Note: the PDK is modified. The flow below ran on ASAP7 with modified .lib files, in which the cells' delays, pin capacitances and power were randomly rescaled. The results are therefore not those of the original ASAP7. The other PDK files (.lef, .gds, wire RC) are unchanged.

$ cat config.mk
export PLATFORM = asap7
export DESIGN_NAME = forward_hazard_unit
export DESIGN_NICKNAME = d
export VERILOG_FILES = /design/src/rtl/forward_hazard_unit_pkg.sv /design/src/rtl/forward_hazard_unit_fwd_prio_mux.sv /design/src/rtl/forward_hazard_unit.sv
export SDC_FILE = /design/constraint.sdc
export NUM_CORES = 1
export LEC_CHECK = 0
export BUFFER_PORTS_ARGS = -buffer_cell BUFx3_ASAP7_75t_R
export CORE_AREA = 1 1 14.5 14.7
export CORNER = WC
export DETAILED_ROUTE_END_ITERATION = 8
export DIE_AREA = 0 0 15.5 15.7
export GPL_TIMING_DRIVEN = 0
export PLACE_DENSITY = 0.78
export SYNTH_ARGS = -nofsm -noshare
export SYNTH_HDL_FRONTEND = slang
export SYNTH_SLANG_ARGS = --single-unit
export WC_NLDM_LIB_FILES = /design/modified/asap7sc7p5t_AO_RVT_SS_nldm_211120.lib /design/modified/asap7sc7p5t_INVBUF_RVT_SS_nldm_220122.lib /design/modified/asap7sc7p5t_OA_RVT_SS_nldm_211120.lib /design/modified/asap7sc7p5t_SIMPLE_RVT_SS_nldm_211120.lib /design/modified/asap7sc7p5t_SEQ_RVT_SS_nldm_220123.lib
$ cat constraint.sdc
# times in ps, capacitances in fF
create_clock -name clk -period 530 [get_ports clk]
set_clock_uncertainty 20 [all_clocks]
set_input_delay 106 -clock clk [delete_from_list [all_inputs] [get_ports clk]]
set_output_delay 106 -clock clk [all_outputs]
set_load 0.5 [all_outputs]
$ cat src/rtl/forward_hazard_unit_pkg.sv
// Shared types and constants for the EX-stage forwarding and load-use hazard logic.
// Latency: n/a (declarations only).
// Backpressure: n/a (declarations only).
package forward_hazard_unit_pkg;

    // Stall FSM: IDLE watches for load-use hazards, WAIT burns the remaining load latency.
    typedef enum logic {
        ST_IDLE = 1'b0,
        ST_WAIT = 1'b1
    } fsm_state_t;

    // Architectural zero register: never written, so never a forwarding target.
    localparam int REG_ZERO = 0;

endpackage

$ cat src/rtl/forward_hazard_unit_fwd_prio_mux.sv
// Priority compare-and-select of one ALU operand across NUM_SRC in-flight write ports.
// Latency: purely combinational, zero cycles.
// Backpressure: none; the output follows the inputs every cycle.
module fwd_prio_mux
    import forward_hazard_unit_pkg::*;
#(
    parameter int DATA_WIDTH     = 32,
    parameter int REG_ADDR_WIDTH = 5,
    parameter int NUM_SRC        = 4
) (
    input  logic [REG_ADDR_WIDTH-1:0]         addr,
    input  logic [DATA_WIDTH-1:0]             rf_data,
    input  logic [NUM_SRC*REG_ADDR_WIDTH-1:0] fwd_addr,
    input  logic [NUM_SRC*DATA_WIDTH-1:0]     fwd_data,
    input  logic [NUM_SRC-1:0]                fwd_wr_ena,
    output logic [DATA_WIDTH-1:0]             data,
    output logic                              hit
);

    // Scan oldest to youngest so the lowest matching index (youngest) overrides the rest.
    always_comb begin
        data = rf_data;
        hit  = 1'b0;
        if (addr != REG_ADDR_WIDTH'(REG_ZERO)) begin
            for (int i = NUM_SRC - 1; i >= 0; i--) begin
                if (fwd_wr_ena[i] && (fwd_addr[i*REG_ADDR_WIDTH +: REG_ADDR_WIDTH] == addr)) begin
                    data = fwd_data[i*DATA_WIDTH +: DATA_WIDTH];
                    hit  = 1'b1;
                end
            end
        end
    end

endmodule

$ cat src/rtl/forward_hazard_unit.sv
// EX operand forwarding for A/B plus load-use stall FSM with saturating stall-cycle counter.
// Latency: forwarding and stall_out are combinational; FSM and counter update on the next edge.
// Backpressure: stall_out/bubble_out hold ID and bubble EX for LOAD_LAT cycles per hazard; flush aborts.
module forward_hazard_unit
    import forward_hazard_unit_pkg::*;
#(
    parameter int DATA_WIDTH     = 32,
    parameter int REG_ADDR_WIDTH = 5,
    parameter int NUM_SRC        = 4,
    parameter int LOAD_LAT       = 1,
    parameter int CNT_WIDTH      = 16
) (
    input  logic                              clk,
    input  logic                              rst_n,
    input  logic                              flush_in,
    input  logic [DATA_WIDTH-1:0]             data_alu_a_in,
    input  logic [DATA_WIDTH-1:0]             data_alu_b_in,
    input  logic [REG_ADDR_WIDTH-1:0]         addr_alu_a_in,
    input  logic [REG_ADDR_WIDTH-1:0]         addr_alu_b_in,
    input  logic [NUM_SRC*REG_ADDR_WIDTH-1:0] fwd_addr_in,
    input  logic [NUM_SRC*DATA_WIDTH-1:0]     fwd_data_in,
    input  logic [NUM_SRC-1:0]                fwd_wr_ena_in,
    input  logic                              id_valid_in,
    input  logic [REG_ADDR_WIDTH-1:0]         id_addr_a_in,
    input  logic [REG_ADDR_WIDTH-1:0]         id_addr_b_in,
    input  logic                              id_use_a_in,
    input  logic                              id_use_b_in,
    input  logic                              ex_load_in,
    input  logic [REG_ADDR_WIDTH-1:0]         ex_load_dest_in,
    output logic [DATA_WIDTH-1:0]             alu_a_out,
    output logic [DATA_WIDTH-1:0]             alu_b_out,
    output logic                              fwd_hit_a_out,
    output logic                              fwd_hit_b_out,
    output logic                              stall_out,
    output logic                              bubble_out,
    output logic [CNT_WIDTH-1:0]              stall_cnt_out
);

    localparam int              CW       = $clog2(LOAD_LAT + 1);
    localparam logic [CW-1:0]   CNT_LOAD = CW'(LOAD_LAT - 1);

    fsm_state_t     state;
    logic [CW-1:0]  cnt;
    logic           hazard;
    logic           stall;

    fwd_prio_mux #(
        .DATA_WIDTH     (DATA_WIDTH),
        .REG_ADDR_WIDTH (REG_ADDR_WIDTH),
        .NUM_SRC        (NUM_SRC)
    ) u_mux_a (
        .addr       (addr_alu_a_in),
        .rf_data    (data_alu_a_in),
        .fwd_addr   (fwd_addr_in),
        .fwd_data   (fwd_data_in),
        .fwd_wr_ena (fwd_wr_ena_in),
        .data       (alu_a_out),
        .hit        (fwd_hit_a_out)
    );

    fwd_prio_mux #(
        .DATA_WIDTH     (DATA_WIDTH),
        .REG_ADDR_WIDTH (REG_ADDR_WIDTH),
        .NUM_SRC        (NUM_SRC)
    ) u_mux_b (
        .addr       (addr_alu_b_in),
        .rf_data    (data_alu_b_in),
        .fwd_addr   (fwd_addr_in),
        .fwd_data   (fwd_data_in),
        .fwd_wr_ena (fwd_wr_ena_in),
        .data       (alu_b_out),
        .hit        (fwd_hit_b_out)
    );

    // Load-use hazard: ID reads the (non-zero) register the EX load is still fetching.
    always_comb begin
        hazard = id_valid_in && ex_load_in
              && (ex_load_dest_in != REG_ADDR_WIDTH'(REG_ZERO))
              && ((id_use_a_in && (id_addr_a_in == ex_load_dest_in))
               || (id_use_b_in && (id_addr_b_in == ex_load_dest_in)));
    end

    // Stall is forced low in reset and on flush; WAIT stalls unconditionally, IDLE only on a hazard.
    always_comb begin
        stall = 1'b0;
        if (rst_n && !flush_in) begin
            stall = (state == ST_WAIT) ? 1'b1 : hazard;
        end
    end

    assign stall_out  = stall;
    assign bubble_out = stall;

    // Stall FSM: the first stall cycle is spent in IDLE, the remaining LOAD_LAT-1 in WAIT.
    always_ff @(posedge clk or negedge rst_n) begin
        if (!rst_n) begin
            state <= ST_IDLE;
            cnt   <= '0;
        end else if (flush_in) begin
            state <= ST_IDLE;
            cnt   <= '0;
        end else begin
            case (state)
                ST_IDLE: begin
                    if (stall && (LOAD_LAT > 1)) begin
                        state <= ST_WAIT;
                        cnt   <= CNT_LOAD;
                    end
                end
                ST_WAIT: begin
                    if (cnt == CW'(1)) begin
                        state <= ST_IDLE;
                        cnt   <= '0;
                    end else begin
                        cnt <= cnt - CW'(1);
                    end
                end
                default: begin
                    state <= ST_IDLE;
                    cnt   <= '0;
                end
            endcase
        end
    end

    // Saturating count of cycles in which the pipeline was held.
    always_ff @(posedge clk or negedge rst_n) begin
        if (!rst_n) begin
            stall_cnt_out <= '0;
        end else if (stall && (stall_cnt_out != {CNT_WIDTH{1'b1}})) begin
            stall_cnt_out <= stall_cnt_out + CNT_WIDTH'(1);
        end
    end

endmodule

$ cat asap7_excerpts/config.mk
# Excerpt of asap7/config.mk
# A value set with ?= is a default, which the design's own settings replace.
export DONT_USE_CELLS          = *x1p*_ASAP7* *xp*_ASAP7*
export DONT_USE_CELLS          += SDF* ICG*
export PLACE_DENSITY ?= 0.60
export MIN_ROUTING_LAYER       ?= M2
export MIN_CLK_ROUTING_LAYER   ?= M4
export MAX_ROUTING_LAYER       ?= M7
$ cat asap7_excerpts/tech.lef
# Excerpt of asap7/lef/asap7_tech_1x_201209.lef
LAYER M1
  TYPE ROUTING ;
  DIRECTION VERTICAL ;
  PITCH 0.036 ;
  WIDTH 0.018 ;
END M1
LAYER M2
  TYPE ROUTING ;
  DIRECTION HORIZONTAL ;
  WIDTH 0.018 ;
  PITCH 0.045 0.036 ;
END M2
LAYER M3
  TYPE ROUTING ;
  DIRECTION VERTICAL ;
  PITCH 0.036 ;
  WIDTH 0.018 ;
END M3
LAYER M4
  TYPE ROUTING ;
  DIRECTION HORIZONTAL ;
  PITCH 0.048 ;
  WIDTH 0.024 ;
END M4
LAYER M5
  TYPE ROUTING ;
  DIRECTION VERTICAL ;
  PITCH 0.048 ;
  WIDTH 0.024 ;
END M5
LAYER M6
  TYPE ROUTING ;
  DIRECTION HORIZONTAL ;
  PITCH 0.064 ;
  WIDTH 0.032 ;
END M6
LAYER M7
  TYPE ROUTING ;
  DIRECTION VERTICAL ;
  PITCH 0.064 ;
  WIDTH 0.032 ;
  TYPE ROUTING ;
  DIRECTION VERTICAL ;
END M7
# Excerpt of asap7/lef/asap7sc7p5t_28_R_1x_220121a.lef
SITE asap7sc7p5t
  CLASS CORE ;
  SIZE 0.054 BY 0.270 ;
END asap7sc7p5t
$ cat asap7_excerpts/setRC.tcl
# Excerpt of asap7/setRC.tcl
# kohm/um and fF/um, for estimates until the routed wires are extracted.
set_layer_rc -layer M2 -resistance 4.62311E-02 -capacitance 1.84542E-01
set_layer_rc -layer M3 -resistance 3.63251E-02 -capacitance 1.53955E-01
set_layer_rc -layer M4 -resistance 2.03083E-02 -capacitance 1.89434E-01
set_layer_rc -layer M5 -resistance 1.93005E-02 -capacitance 1.71593E-01
set_layer_rc -layer M6 -resistance 1.18619E-02 -capacitance 1.76146E-01
set_layer_rc -layer M7 -resistance 1.25311E-02 -capacitance 1.47030E-01
set_wire_rc -signal -resistance 3.23151E-02 -capacitance 1.73323E-01
set_wire_rc -clock -resistance 5.13971E-02 -capacitance 1.44549E-01
$ cat asap7_excerpts/modified/cells.lib
/* modified .lib (not the original values) */
/* Excerpt of the modified library that the flow read. It holds, for a selection of cell families,
   the type with the most instances after synthesis. It also covers part of the worst setup path
   after layout. Delay tables are given for some arcs of that path, cut to the rows and columns near
   its slews and loads. Of an arc's conditions, only those that set its delay on the path are kept.
   The other tables are samples, cut to their first index points. All files have the units and
   conditions of the first. Everything else is left out. */
/* /design/modified/asap7sc7p5t_AO_RVT_SS_nldm_211120.lib (modified) */
library (asap7sc7p5t_AO_RVT_SS_nldm_211120) {
  delay_model : table_lookup;
  capacitive_load_unit (1,ff);
  leakage_power_unit : "1pW";
  time_unit : "1ps";
  voltage_unit : "1V";
  input_threshold_pct_fall : 50;
  input_threshold_pct_rise : 50;
  nom_voltage : 0.63;
  output_threshold_pct_fall : 50;
  output_threshold_pct_rise : 50;
  slew_lower_threshold_pct_fall : 10;
  slew_lower_threshold_pct_rise : 10;
  slew_upper_threshold_pct_fall : 90;
  slew_upper_threshold_pct_rise : 90;
  lu_table_template (delay_template_7x7_x1) {
    variable_1 : input_net_transition;
    variable_2 : total_output_net_capacitance;
  }
  power_lut_template (power_template_7x7_x1) {
    variable_1 : input_transition_time;
    variable_2 : total_output_net_capacitance;
  }
  cell (AO221x1_ASAP7_75t_R) {
    area : 0.1458;
    leakage_power () {
      value : 2484.24;
    }
    pin (Y) {
      direction : output;
      function : "(A1 * A2) + (B1 * B2) + (C)";
      timing () {
        related_pin : "A2";
        timing_sense : positive_unate;
        timing_type : combinational;
        when : "(A1 * B1 * !B2 * !C)";
        cell_fall (delay_template_7x7_x1) {
          index_1 ("10, 20, 40, 80");
          index_2 ("0.72, 1.44");
          values ( \
            "29.3627, 32.9012", \
            "30.7855, 34.3356", \
            "33.2808, 36.8423", \
            "37.2854, 40.912" \
          );
        }
      }
      internal_power () {
        related_pin : "C";
        when : "(!A1 * !A2 * !B1 * !B2)";
        rise_power (power_template_7x7_x1) {
          index_1 ("5, 10");
          index_2 ("0.72, 1.44, 2.88");
          values ( \
            "0.071551, 0.0740198, 0.0762325", \
            "0.0704148, 0.0729449, 0.0752409" \
          );
        }
      }
    }
    pin (A1) {
      direction : input;
      capacitance : 0.42404;
      rise_capacitance : 0.421289;
      fall_capacitance : 0.42404;
    }
    pin (A2) {
      direction : input;
      capacitance : 0.392528;
      rise_capacitance : 0.391646;
      fall_capacitance : 0.392528;
    }
    pin (B1) {
      direction : input;
      capacitance : 0.469146;
      rise_capacitance : 0.469039;
      fall_capacitance : 0.469146;
    }
    pin (B2) {
      direction : input;
      capacitance : 0.437529;
      rise_capacitance : 0.437529;
      fall_capacitance : 0.433561;
    }
    pin (C) {
      direction : input;
      capacitance : 0.434458;
      rise_capacitance : 0.430394;
      fall_capacitance : 0.434458;
    }
  }
}
/* /design/modified/asap7sc7p5t_INVBUF_RVT_SS_nldm_220122.lib (modified) */
library (asap7sc7p5t_INVBUF_RVT_SS_nldm_211120) {
  lu_table_template (delay_template_7x7_x1) {
    variable_1 : input_net_transition;
    variable_2 : total_output_net_capacitance;
  }
  cell (BUFx2_ASAP7_75t_R) {
    area : 0.0729;
    leakage_power () {
      value : 4431.87;
    }
    pin (Y) {
      direction : output;
      function : "A";
      timing () {
        related_pin : "A";
        timing_sense : positive_unate;
        timing_type : combinational;
        cell_fall (delay_template_7x7_x1) {
          index_1 ("40, 80");
          index_2 ("5.76, 11.52");
          values ( \
            "37.8103, 48.1434", \
            "46.2403, 56.7384" \
          );
        }
      }
    }
    pin (A) {
      direction : input;
      capacitance : 0.53689;
      rise_capacitance : 0.53689;
      fall_capacitance : 0.536757;
    }
  }
  cell (INVx1_ASAP7_75t_R) {
    area : 0.04374;
    leakage_power () {
      value : 1329.46;
    }
    pin (Y) {
      direction : output;
      function : "!A";
      timing () {
        related_pin : "A";
        timing_sense : negative_unate;
        timing_type : combinational;
        cell_fall (delay_template_7x7_x1) {
          index_1 ("40, 80");
          index_2 ("1.44, 2.88, 5.76");
          values ( \
            "20.0035, 27.1356, 38.9916", \
            "27.4167, 37.4236, 52.1424" \
          );
        }
      }
    }
    pin (A) {
      direction : input;
      capacitance : 0.584554;
      rise_capacitance : 0.584554;
      fall_capacitance : 0.583893;
    }
  }
}
/* /design/modified/asap7sc7p5t_OA_RVT_SS_nldm_211120.lib (modified) */
library (asap7sc7p5t_OA_RVT_SS_nldm_211120) {
  lu_table_template (delay_template_7x7_x1) {
    variable_1 : input_net_transition;
    variable_2 : total_output_net_capacitance;
  }
  power_lut_template (power_template_7x7_x1) {
    variable_1 : input_transition_time;
    variable_2 : total_output_net_capacitance;
  }
  cell (OA21x2_ASAP7_75t_R) {
    area : 0.10206;
    leakage_power () {
      value : 5191.01;
    }
    pin (Y) {
      direction : output;
      function : "(A1 * B) + (A2 * B)";
      timing () {
        related_pin : "A1";
        timing_sense : positive_unate;
        timing_type : combinational;
        cell_rise (delay_template_7x7_x1) {
          index_1 ("5, 10");
          index_2 ("1.44, 2.88");
          values ( \
            "19.6282, 23.3997", \
            "20.6235, 24.4001" \
          );
        }
      }
      internal_power () {
        related_pin : "B";
        when : "(!A1 * A2)";
        rise_power (power_template_7x7_x1) {
          index_1 ("5, 10, 20");
          index_2 ("1.44, 2.88");
          values ( \
            "0.117006, 0.122146", \
            "0.115369, 0.120328", \
            "0.112604, 0.117094" \
          );
        }
      }
    }
    pin (A1) {
      direction : input;
      capacitance : 0.461705;
      rise_capacitance : 0.457498;
      fall_capacitance : 0.461705;
    }
    pin (A2) {
      direction : input;
      capacitance : 0.488632;
      rise_capacitance : 0.488632;
      fall_capacitance : 0.48793;
    }
    pin (B) {
      direction : input;
      capacitance : 0.478447;
      rise_capacitance : 0.478447;
      fall_capacitance : 0.472992;
    }
  }
}
/* /design/modified/asap7sc7p5t_SIMPLE_RVT_SS_nldm_211120.lib (modified) */
library (asap7sc7p5t_SIMPLE_RVT_SS_nldm_211120) {
  lu_table_template (delay_template_7x7_x1) {
    variable_1 : input_net_transition;
    variable_2 : total_output_net_capacitance;
  }
  power_lut_template (power_template_7x7_x1) {
    variable_1 : input_transition_time;
    variable_2 : total_output_net_capacitance;
  }
  cell (AND4x1_ASAP7_75t_R) {
    area : 0.10206;
    leakage_power () {
      value : 2434.78;
    }
    pin (Y) {
      direction : output;
      function : "(A * B * C * D)";
      timing () {
        related_pin : "A";
        timing_sense : positive_unate;
        timing_type : combinational;
        cell_rise (delay_template_7x7_x1) {
          index_1 ("5, 10");
          index_2 ("0.72, 1.44, 2.88");
          values ( \
            "26.2524, 30.6171, 38.0239", \
            "26.9482, 31.2974, 38.6489" \
          );
        }
      }
      internal_power () {
        related_pin : "D";
        rise_power (power_template_7x7_x1) {
          index_1 ("5, 10, 20");
          index_2 ("0.72, 1.44, 2.88");
          values ( \
            "0.0548924, 0.0564117, 0.0583891", \
            "0.0536543, 0.0550303, 0.0570407", \
            "0.0517956, 0.0531931, 0.0551383" \
          );
        }
      }
    }
    pin (A) {
      direction : input;
      capacitance : 0.558592;
      rise_capacitance : 0.557927;
      fall_capacitance : 0.558592;
    }
    pin (B) {
      direction : input;
      capacitance : 0.51605;
      rise_capacitance : 0.51605;
      fall_capacitance : 0.507153;
    }
    pin (C) {
      direction : input;
      capacitance : 0.512382;
      rise_capacitance : 0.512382;
      fall_capacitance : 0.501938;
    }
    pin (D) {
      direction : input;
      capacitance : 0.531746;
      rise_capacitance : 0.531746;
      fall_capacitance : 0.51995;
    }
  }
  cell (NAND3x1_ASAP7_75t_R) {
    area : 0.16038;
    leakage_power () {
      value : 2073.68;
    }
    pin (Y) {
      direction : output;
      function : "(!A) + (!B) + (!C)";
      timing () {
        related_pin : "A";
        timing_sense : negative_unate;
        timing_type : combinational;
        cell_rise (delay_template_7x7_x1) {
          index_1 ("5, 10");
          index_2 ("0.72, 1.44");
          values ( \
            "9.49476, 12.8794", \
            "10.4708, 13.7977" \
          );
        }
      }
    }
    pin (A) {
      direction : input;
      capacitance : 1.15709;
      rise_capacitance : 1.15603;
      fall_capacitance : 1.15709;
    }
    pin (B) {
      direction : input;
      capacitance : 1.12427;
      rise_capacitance : 1.12427;
      fall_capacitance : 1.08217;
    }
    pin (C) {
      direction : input;
      capacitance : 1.07451;
      rise_capacitance : 1.07451;
      fall_capacitance : 1.02417;
    }
  }
  cell (NOR2x1_ASAP7_75t_R) {
    area : 0.08748;
    leakage_power () {
      value : 1541.88;
    }
    pin (Y) {
      direction : output;
      function : "(!A * !B)";
      timing () {
        related_pin : "A";
        timing_sense : negative_unate;
        timing_type : combinational;
        cell_rise (delay_template_7x7_x1) {
          index_1 ("5, 10, 20");
          index_2 ("0.72, 1.44");
          values ( \
            "13.6658, 18.2229", \
            "15.2653, 19.8562", \
            "18.0342, 22.6594" \
          );
        }
      }
    }
    pin (A) {
      direction : input;
      capacitance : 1.13765;
      rise_capacitance : 1.10484;
      fall_capacitance : 1.13765;
    }
    pin (B) {
      direction : input;
      capacitance : 1.15634;
      rise_capacitance : 1.15634;
      fall_capacitance : 1.15426;
    }
  }
  cell (OR4x1_ASAP7_75t_R) {
    area : 0.10206;
    leakage_power () {
      value : 1094.93;
    }
    pin (Y) {
      direction : output;
      function : "(A) + (B) + (C) + (D)";
      timing () {
        related_pin : "B";
        timing_sense : positive_unate;
        timing_type : combinational;
        cell_fall (delay_template_7x7_x1) {
          index_1 ("10, 20, 40");
          index_2 ("2.88, 5.76");
          values ( \
            "57.4038, 70.949", \
            "58.8537, 72.3946", \
            "62.1037, 75.6626" \
          );
        }
      }
    }
    pin (A) {
      direction : input;
      capacitance : 0.581687;
      rise_capacitance : 0.581687;
      fall_capacitance : 0.578729;
    }
    pin (B) {
      direction : input;
      capacitance : 0.535374;
      rise_capacitance : 0.528655;
      fall_capacitance : 0.535374;
    }
    pin (C) {
      direction : input;
      capacitance : 0.531146;
      rise_capacitance : 0.522844;
      fall_capacitance : 0.531146;
    }
    pin (D) {
      direction : input;
      capacitance : 0.551193;
      rise_capacitance : 0.541056;
      fall_capacitance : 0.551193;
    }
  }
  cell (TIEHIx1_ASAP7_75t_R) {
    area : 0.04374;
    leakage_power () {
      value : 2.04262;
    }
    pin (H) {
      direction : output;
      function : "1";
    }
  }
  cell (XNOR2x2_ASAP7_75t_R) {
    area : 0.16038;
    leakage_power () {
      value : 3607.96;
    }
    pin (Y) {
      direction : output;
      function : "(A * B) + (!A * !B)";
      timing () {
        related_pin : "A";
        timing_sense : positive_unate;
        timing_type : combinational;
        when : "B";
        cell_rise (delay_template_7x7_x1) {
          index_1 ("5, 10, 20");
          index_2 ("1.44, 2.88");
          values ( \
            "25.4585, 30.1568", \
            "26.515, 31.215", \
            "28.5974, 33.2888" \
          );
        }
      }
    }
    pin (A) {
      direction : input;
      capacitance : 1.05556;
      rise_capacitance : 1.05461;
      fall_capacitance : 1.05556;
    }
    pin (B) {
      direction : input;
      capacitance : 1.00479;
      rise_capacitance : 1.00479;
      fall_capacitance : 0.905168;
    }
  }
}
/* /design/modified/asap7sc7p5t_SEQ_RVT_SS_nldm_220123.lib (modified) */
library (asap7sc7p5t_SEQ_RVT_SS_nldm_220123) {
  lu_table_template (delay_template_7x7) {
    variable_1 : input_net_transition;
    variable_2 : total_output_net_capacitance;
  }
  cell (DFFASRHQNx1_ASAP7_75t_R) {
    area : 0.37908;
    leakage_power () {
      value : 4444.87;
    }
    pin (QN) {
      direction : output;
      function : "IQN";
      timing () {
        related_pin : "CLK";
        timing_sense : non_unate;
        timing_type : rising_edge;
        cell_rise (delay_template_7x7) {
          index_1 ("5, 10");
          index_2 ("0.72, 1.44");
          values ( \
            "67.87, 75.1877", \
            "69.5278, 76.8587" \
          );
        }
      }
    }
    pin (CLK) {
      direction : input;
      capacitance : 0.512099;
      rise_capacitance : 0.512099;
      fall_capacitance : 0.511407;
    }
    pin (D) {
      direction : input;
      capacitance : 0.622817;
      rise_capacitance : 0.622817;
      fall_capacitance : 0.615598;
    }
    pin (RESETN) {
      direction : input;
      capacitance : 0.830749;
      rise_capacitance : 0.830749;
      fall_capacitance : 0.827258;
    }
    pin (SETN) {
      direction : input;
      capacitance : 1.21116;
      rise_capacitance : 1.21116;
      fall_capacitance : 1.21056;
    }
    ff (IQN,IQNN) {
      clear : "!SETN";
      clocked_on : "CLK";
      next_state : "!D";
      preset : "!RESETN";
    }
  }
}
The following results are with the modified .lib, not the original.
=== Yosys cells after proc, flatten, opt, wreduce, memory -nomap -nowiden ===
Index checks and enable logic that the tools add are counted.

* Register bits after elaboration: 18
* Bits of input ports: 248
* Word-level logic and storage cells: 65

* Multiplexer cells: 28
* Reduce and logical (&&, ||, !) cells: 21
* Add/subtract/negate cells: 2
* Eq/ne operators: 11

{| class="wikitable"
|+ Operators with widths
! kind !! number
|-
| 2-to-1 mux 32 bit || 10
|-
| == test 5 bit || 10
|-
| 2-to-1 mux 1 bit || 18
|-
| adder 16 x 1 -> 16 bit, second input constant || 1
|-
| inequality test 16 bit, second input constant || 1
|-
| logical AND 1 bit || 15
|-
| nonzero test 5 bit || 3
|-
| nonzero test 2 bit || 1
|-
| logical NOT 1 bit || 1
|-
| logical OR 1 bit || 1
|-
| subtractor 1 bit, second input constant || 1
|}

=== Logic depth before layout (Yosys ltp) ===
* Depth after elaboration: 7
* Depth in mapped cells: 8

=== Modules after synthesis ===
Synthesis repeated with hierarchy kept, for this count alone.

* Cell total of the unflattened synthesis: 636
* Area, all modules: 75.626 sq um

{| class="wikitable"
|+ Modules (own cells, without submodules)
! module !! instances !! cells each !! area an instance (sq um)
|-
| fwd_prio_mux || 2 || 263 || 29.466
|-
| forward_hazard_unit || 1 || 110 || 16.694
|}

=== Worst setup path before layout ===
No wires, ideal clock.

* Kind: input to output
* Start point: input addr_alu_b_in[2]
* End point: output alu_b_out[10]
* Cell stages on the path: 8
* Slack: 54.7 ps
* Arrival time: 349.3 ps
* Required time: 404.0 ps
* Path buffers: 2
* Cells stage by stage: BUFx3 > XNOR2x2 > NAND2x1 > OR4x1 > BUFx2 > AO221x1 > AO221x1 > AO22x1

* Word-level cells in the longest chain between the ends: 7
* Elaborated cells between the ends (all ways): 14

{| class="wikitable"
|+ Ends and longest elaborated chain
! element !! line !! RTL
|-
| start, declared || forward_hazard_unit.sv:19 || <nowiki>input logic [REG_ADDR_WIDTH-1:0] addr_alu_b_in,</nowiki>
|-
| == test 5 bit || forward_hazard_unit_fwd_prio_mux.sv:26 || <nowiki>if (fwd_wr_ena[i] && (fwd_addr[i*REG_ADDR_WIDTH +: REG_ADDR_WIDTH] == addr)) begin</nowiki>
|-
| logical AND 1 bit || forward_hazard_unit_fwd_prio_mux.sv:26 ||
|-
| 2-to-1 mux 32 bit (4 in series) || forward_hazard_unit_fwd_prio_mux.sv:26 ||
|-
| 2-to-1 mux 32 bit (*) || forward_hazard_unit_fwd_prio_mux.sv:24 || <nowiki>if (addr != REG_ADDR_WIDTH'(REG_ZERO)) begin</nowiki>
|-
| end, declared || forward_hazard_unit.sv:31 || <nowiki>output logic [DATA_WIDTH-1:0] alu_b_out,</nowiki>
|}

Mark *: on every way between the ends. The rest lies on a longest branch, timed or not.

=== Final worst setup path ===
* Start point: input addr_alu_b_in[1]
* End point: output alu_b_out[4]

Same word-level chain as after synthesis.

=== The excerpt's cells in the synthesized netlist ===
{| class="wikitable"
|+ Instances and area
! cell !! number !! total area (sq um)
|-
| OA21x2 || 127 || 12.962
|-
| AO221x1 || 126 || 18.371
|-
| BUFx2 || 81 || 5.905
|-
| AND4x1 || 67 || 6.838
|-
| XNOR2x2 || 42 || 6.736
|-
| INVx1 || 29 || 1.268
|-
| DFFASRHQNx1 || 18 || 6.823
|-
| NOR2x1 || 8 || 0.700
|-
| OR4x1 || 7 || 0.714
|-
| NAND3x1 || 6 || 0.962
|-
| TIEHIx1 || 1 || 0.044
|-
| other types (26) || 158 || 18.969
|-
| all cells || 670 || 80.292
|}

=== Worst setup path after layout, arc by arc ===
With extracted wires. A load is pins plus wire; the timer also models wire resistance, so a delay can differ from the table's value at that load.

* Kind: input to output
* Arrival at the input port: 106.0 ps

{| class="wikitable"
|+ Arc by arc
! cell !! pins !! transitions !! wire delay to the input (ps) !! input transition (ps) !! load (fF) !! arc delay (ps)
|-
| BUFx2 || A to Y || rise to rise || 0.0 || 0.1 || 7.39 || 30.2
|-
| INVx1 || A to Y || rise to fall || 1.5 || 43.9 || 1.50 || 21.0
|-
| AO22x1 || A1 to Y || fall to fall || 0.1 || 22.0 || 0.59 || 26.5
|-
| OR4x1 || B to Y || fall to fall || 0.0 || 10.3 || 4.93 || 66.6
|-
| BUFx2 || A to Y || fall to fall || 0.9 || 54.8 || 6.20 || 41.0
|-
| AO221x1 || A2 to Y || fall to fall || 1.5 || 29.8 || 0.54 || 31.1
|-
| AO221x1 || B1 to Y || fall to fall || 0.0 || 10.9 || 1.05 || 28.9
|-
| AO22x1 || B1 to Y || fall to fall || 0.1 || 14.4 || 0.68 || 25.3
|-
| BUFx3 || A to Y || fall to fall || 0.0 || 10.8 || 0.67 || 17.9
|}

* Arrival time: 398.8 ps
* Required time: 404.0 ps
* Slack: 5.2 ps

The following results are with the modified .lib, not the original.
==> summary.md <==
| Metric | Value |
|---|---|
| Max Cap Viol | `0` |
| Routed WL | `approximately 3300 µm` |
| Fmax | `between 1.5 and 2 GHz` |
| Ant. Diodes | `0` |
| Compound-Gate Fraction of Synth Area | `between 50 and 60%` |
| Crit path DAT | `between 300 and 400 ps` |
| Die boundary height | `between 15 and 20 µm` |
| Async set-or-reset flop fraction in the synthesized netlist | `100%` |
| TritonCTS clock tree | `built` |
| Top-area cell type share of the netlist area | `a little under a quarter` |
| Total GRT Usage | `between 10% and 20%` |
| CTS buffer count | `3` |
| Reg clk slew, reported paths | `24 ps` |
| Cell Area, Synth | `around 80 µm²` |
| Post-CTS setup buffer count | `0` |
| ANT nets after route | `0` |
| CTS root buffer | `BUFx4` |
| Final Hold Fails | `0` |
| Final Max Slew Viols | `0` |
| Initial Utilization | `between 40% and 50%` |
| Die width | `roughly 16 µm` |
| Final worst-path cycle share | `between 90 and 100%` |
| Die ar. | `243 µm²` |
| Critical path required time | `404 ps` |
| DRT Pass-1 Iters | `4` |
| CP Max Fanout | `10` |
| I/O pins | `332` |
| GRT overflow | `0` |
| Iteration-0 DRC Markers | `420` |
| Reg2reg path depth | `7` |
| CTS Hold Bufs | `0` |
| CP bufs+invs | `4` |
| Avg WL per Cell | `2.97 µm` |
| Sink Count | `18` |
| Fillcell total | `approximately 1100` |
| Cells after Synth | `670` |
| Vias in the first global route | `8574` |
| R2r setup slk | `about 110 ps` |
| Via density | `8.74` |
| Worst Hold Class | `in2async` |
| Largest area contributor in the netlist | `AO221x1` |
| Slowest cell on crit path | `OR4x1` |
| Slew HR | `71.4%` |
| Largest stage delay, worst path | `67 ps` |
| DRC | `0` |
| Hold slack | `~31 ps` |
| Worst skew pair latency | `53 ps` |
| Register area share after synthesis | `between 8 and 9%` |
| Simple-Gate Fraction of Synth Area | `~17%` |
| Share of layout cells above drive strength 1 | `about 60%` |
| Adder-Cell Fraction of Synth Area | `0%` |
| Final min period | `about 520 ps` |
| Critical Setup Path Class | `in2out` |
| FF-to-FF End | `stall_cnt_out[2]$_DFFE_PN0P_` |
| Synth-to-Final Area Change | `40.7%` |
| Peak VDD IR | `approximately 0.70 mV` |
| Critical path capture point type | `output pin` |
| Total number of vias | `~9800` |
| Htree depth | `1` |
| Synth unique cells | `37` |
| Syn. warnings | `1` |
| Leak | `about 2900 nW` |
| Maximum root-to-sink buffer count | `2` |
| Top FF cell, synth | `DFFASRHQNx1` |
| Final setup violation count | `0` |
| # rows | `50` |
| Largest net degree at the start of global routing | `21` |
| CORE AREA | `approximately 180 µm²` |
| Largest family of logic cells by synthesized area | `compound AO/OA/AOI/OAI gates` |
| First-pass GRT wire length | `between 4000 and 5000 µm` |
| Syn_area_per_cell | `between 0.1 and 0.15 µm²` |
| CP delay by family, top | `compound AO/OA/AOI/OAI gates` |
| Pwr per Cell Area | `between 1500 and 2000 mW/mm²` |
| Setup TNS | `0 ps` |
| Nets | `1266` |
| XOR/XNOR share of the synthesized area | `between 10% and 20%` |
| Worst R2R Start | `stall_cnt_out[1]$_DFFE_PN0P_` |
| DPL Wire Length | `2660 µm` |
| Post-CTS resize count | `0` |
| Slew @ Worst Pin | `a little over 90 ps` |
| RD Place Congestion | `about 0.63` |
| Port buffer count | `approximately 330` |
| Top cells by area, synth | `AO221x1 23%, OA21x2 16%, AO22x1 10%, AND4x1 8.5%, DFFASRHQNx1 8.5%` |
| Unrepaired setup endpoints after global routing | `no` |
| #FFs+latches synth | `18` |
| Cell Chain, Critical Path | `BUFx2, INVx1, AO22x1, OR4x1, BUFx2, AO221x1, AO221x1, AO22x1, BUFx3` |
| Crit path launch type | `primary input` |
| Status | `completed` |
-- power breakdown --
part | internal, mW | total [mW] | switching [mW] | leakage [nW]
registers | 0.0230 | 0.0235 | 0.000421 | 41.7
clock network | 0.00804 | 0.0190 | 0.0110 | 16.1
logic | 0.0723 | 0.130 | 0.0544 | 2880
total | 0.103 | 0.172 | 0.0658 | 2940
-- metal layers --
layer | wire length, µm | up-vias | global-route usage, %
M4 | 615 | 193 | 6.93
M6 | 0 | 0 | 0
M3 | 1430 | 1146 | 29.1
M1 | - | 3431 | -
M7 | 0 | - | 0
M5 | 204 | 0 | 4.68
M2 | 1070 | 4998 | 34.7
-- metrics by stage --
stage	setup WS [ps]	util [%]	power (mW)	instance area [µm²]	cells
2_1_floorplan	54.7	-	0.0926	81.0	687
3_3_place_gp	10.1	62.0	0.151	112	1113
3_5_place_dp	9.10	62.0	0.152	112	1113
4_1_cts	8.82	62.2	0.171	113	1117
5_1_grt	1.11	62.2	0.178	113	1117
6_report	5.17	62.2	0.172	113	1117
-- cells by family after synthesis --
family,after synthesis
flip-flops,18
AO/OA/AOI/OAI,347
XOR/XNOR,51
AND/OR/NAND/NOR,138
buffers and inverters,115
other,1
-- cell usage after synthesis (2+ instances only) --
library cell and n:
OA31x2 2, NAND3x1 6, AOI21x1 5, AO21x1 3, NOR2x1 8, DFFASRHQNx1 18, OR3x1 6, AO221x1 126
OR4x1 7, BUFx3 4, AND5x1 2, OA211x2 7, OA22x2 2, OR3x2 4, OA21x2 127, OAI21x1 7
NAND2x1 5, AND2x2 16, XOR2x2 5, XNOR2x1 4, AOI22x1 2, OR2x2 3, AND4x1 67, XNOR2x2 42
INVx1 29, OR4x2 2, BUFx2 81, AO22x1 64, AND3x1 8
-- state kept, by name (all words and copies together), names as in the netlist --
name / cells
stall_cnt_out: 16
cnt: 1
state: 1
-- cell usage in the layout, fill, tap and decap left out, drive strengths merged, types with 3 or more instances in the layout --
| cell type | instances |
|---|---|
| OR2 | 4 |
| AO21 | 3 |
| XNOR2 | 46 |
| NAND3 | 6 |
| OA21 | 127 |
| OA211 | 7 |
| BUF | 416 |
| DFFASRHQN | 18 |
| AOI21 | 5 |
| AND3 | 8 |
| INV | 29 |
| NOR2 | 8 |
| NAND2 | 5 |
| AO221 | 126 |
| OR4 | 9 |
| AO22 | 64 |
| AND4 | 67 |
| OR3 | 10 |
| OAI21 | 7 |
| AND2 | 16 |
| XOR2 | 5 |
| TIEHI | 18 |
-- how the worst max path moves through the flow --
| stage | start | slack (ps) | endpoint | cells past startpoint |
|---|---|---|---|---|
| final | addr_alu_b_in[1] | 5 | alu_b_out[4] | 9 |
| after global routing | addr_alu_b_in[2] | 1 | alu_b_out[8] | 9 |
| after CTS | addr_alu_b_in[2] | 9 | alu_b_out[4] | 9 |
| after detailed placement | addr_alu_b_in[2] | 9 | alu_b_out[4] | 9 |
| after global placement | addr_alu_b_in[2] | 10 | alu_b_out[4] | 9 |
| after floorplan | addr_alu_b_in[2] | 55 | alu_b_out[10] | 8 |
-- area by class of cell --
type / instances / area, µm² / area share (%)
multi-input cells: 536 / 65.8 / 58.2
repair buffers: 326 / 28.5 / 25.3
flip-flops and latches: 18 / 6.82 / 6.04
plain buffers: 86 / 6.44 / 5.71
well taps: 100 / 2.92 / 2.58
inverters: 29 / 1.27 / 1.12
tie cells: 18 / 0.787 / 0.697
clock buffers: 4 / 0.423 / 0.374
Power figures use the tool's default switching activity.
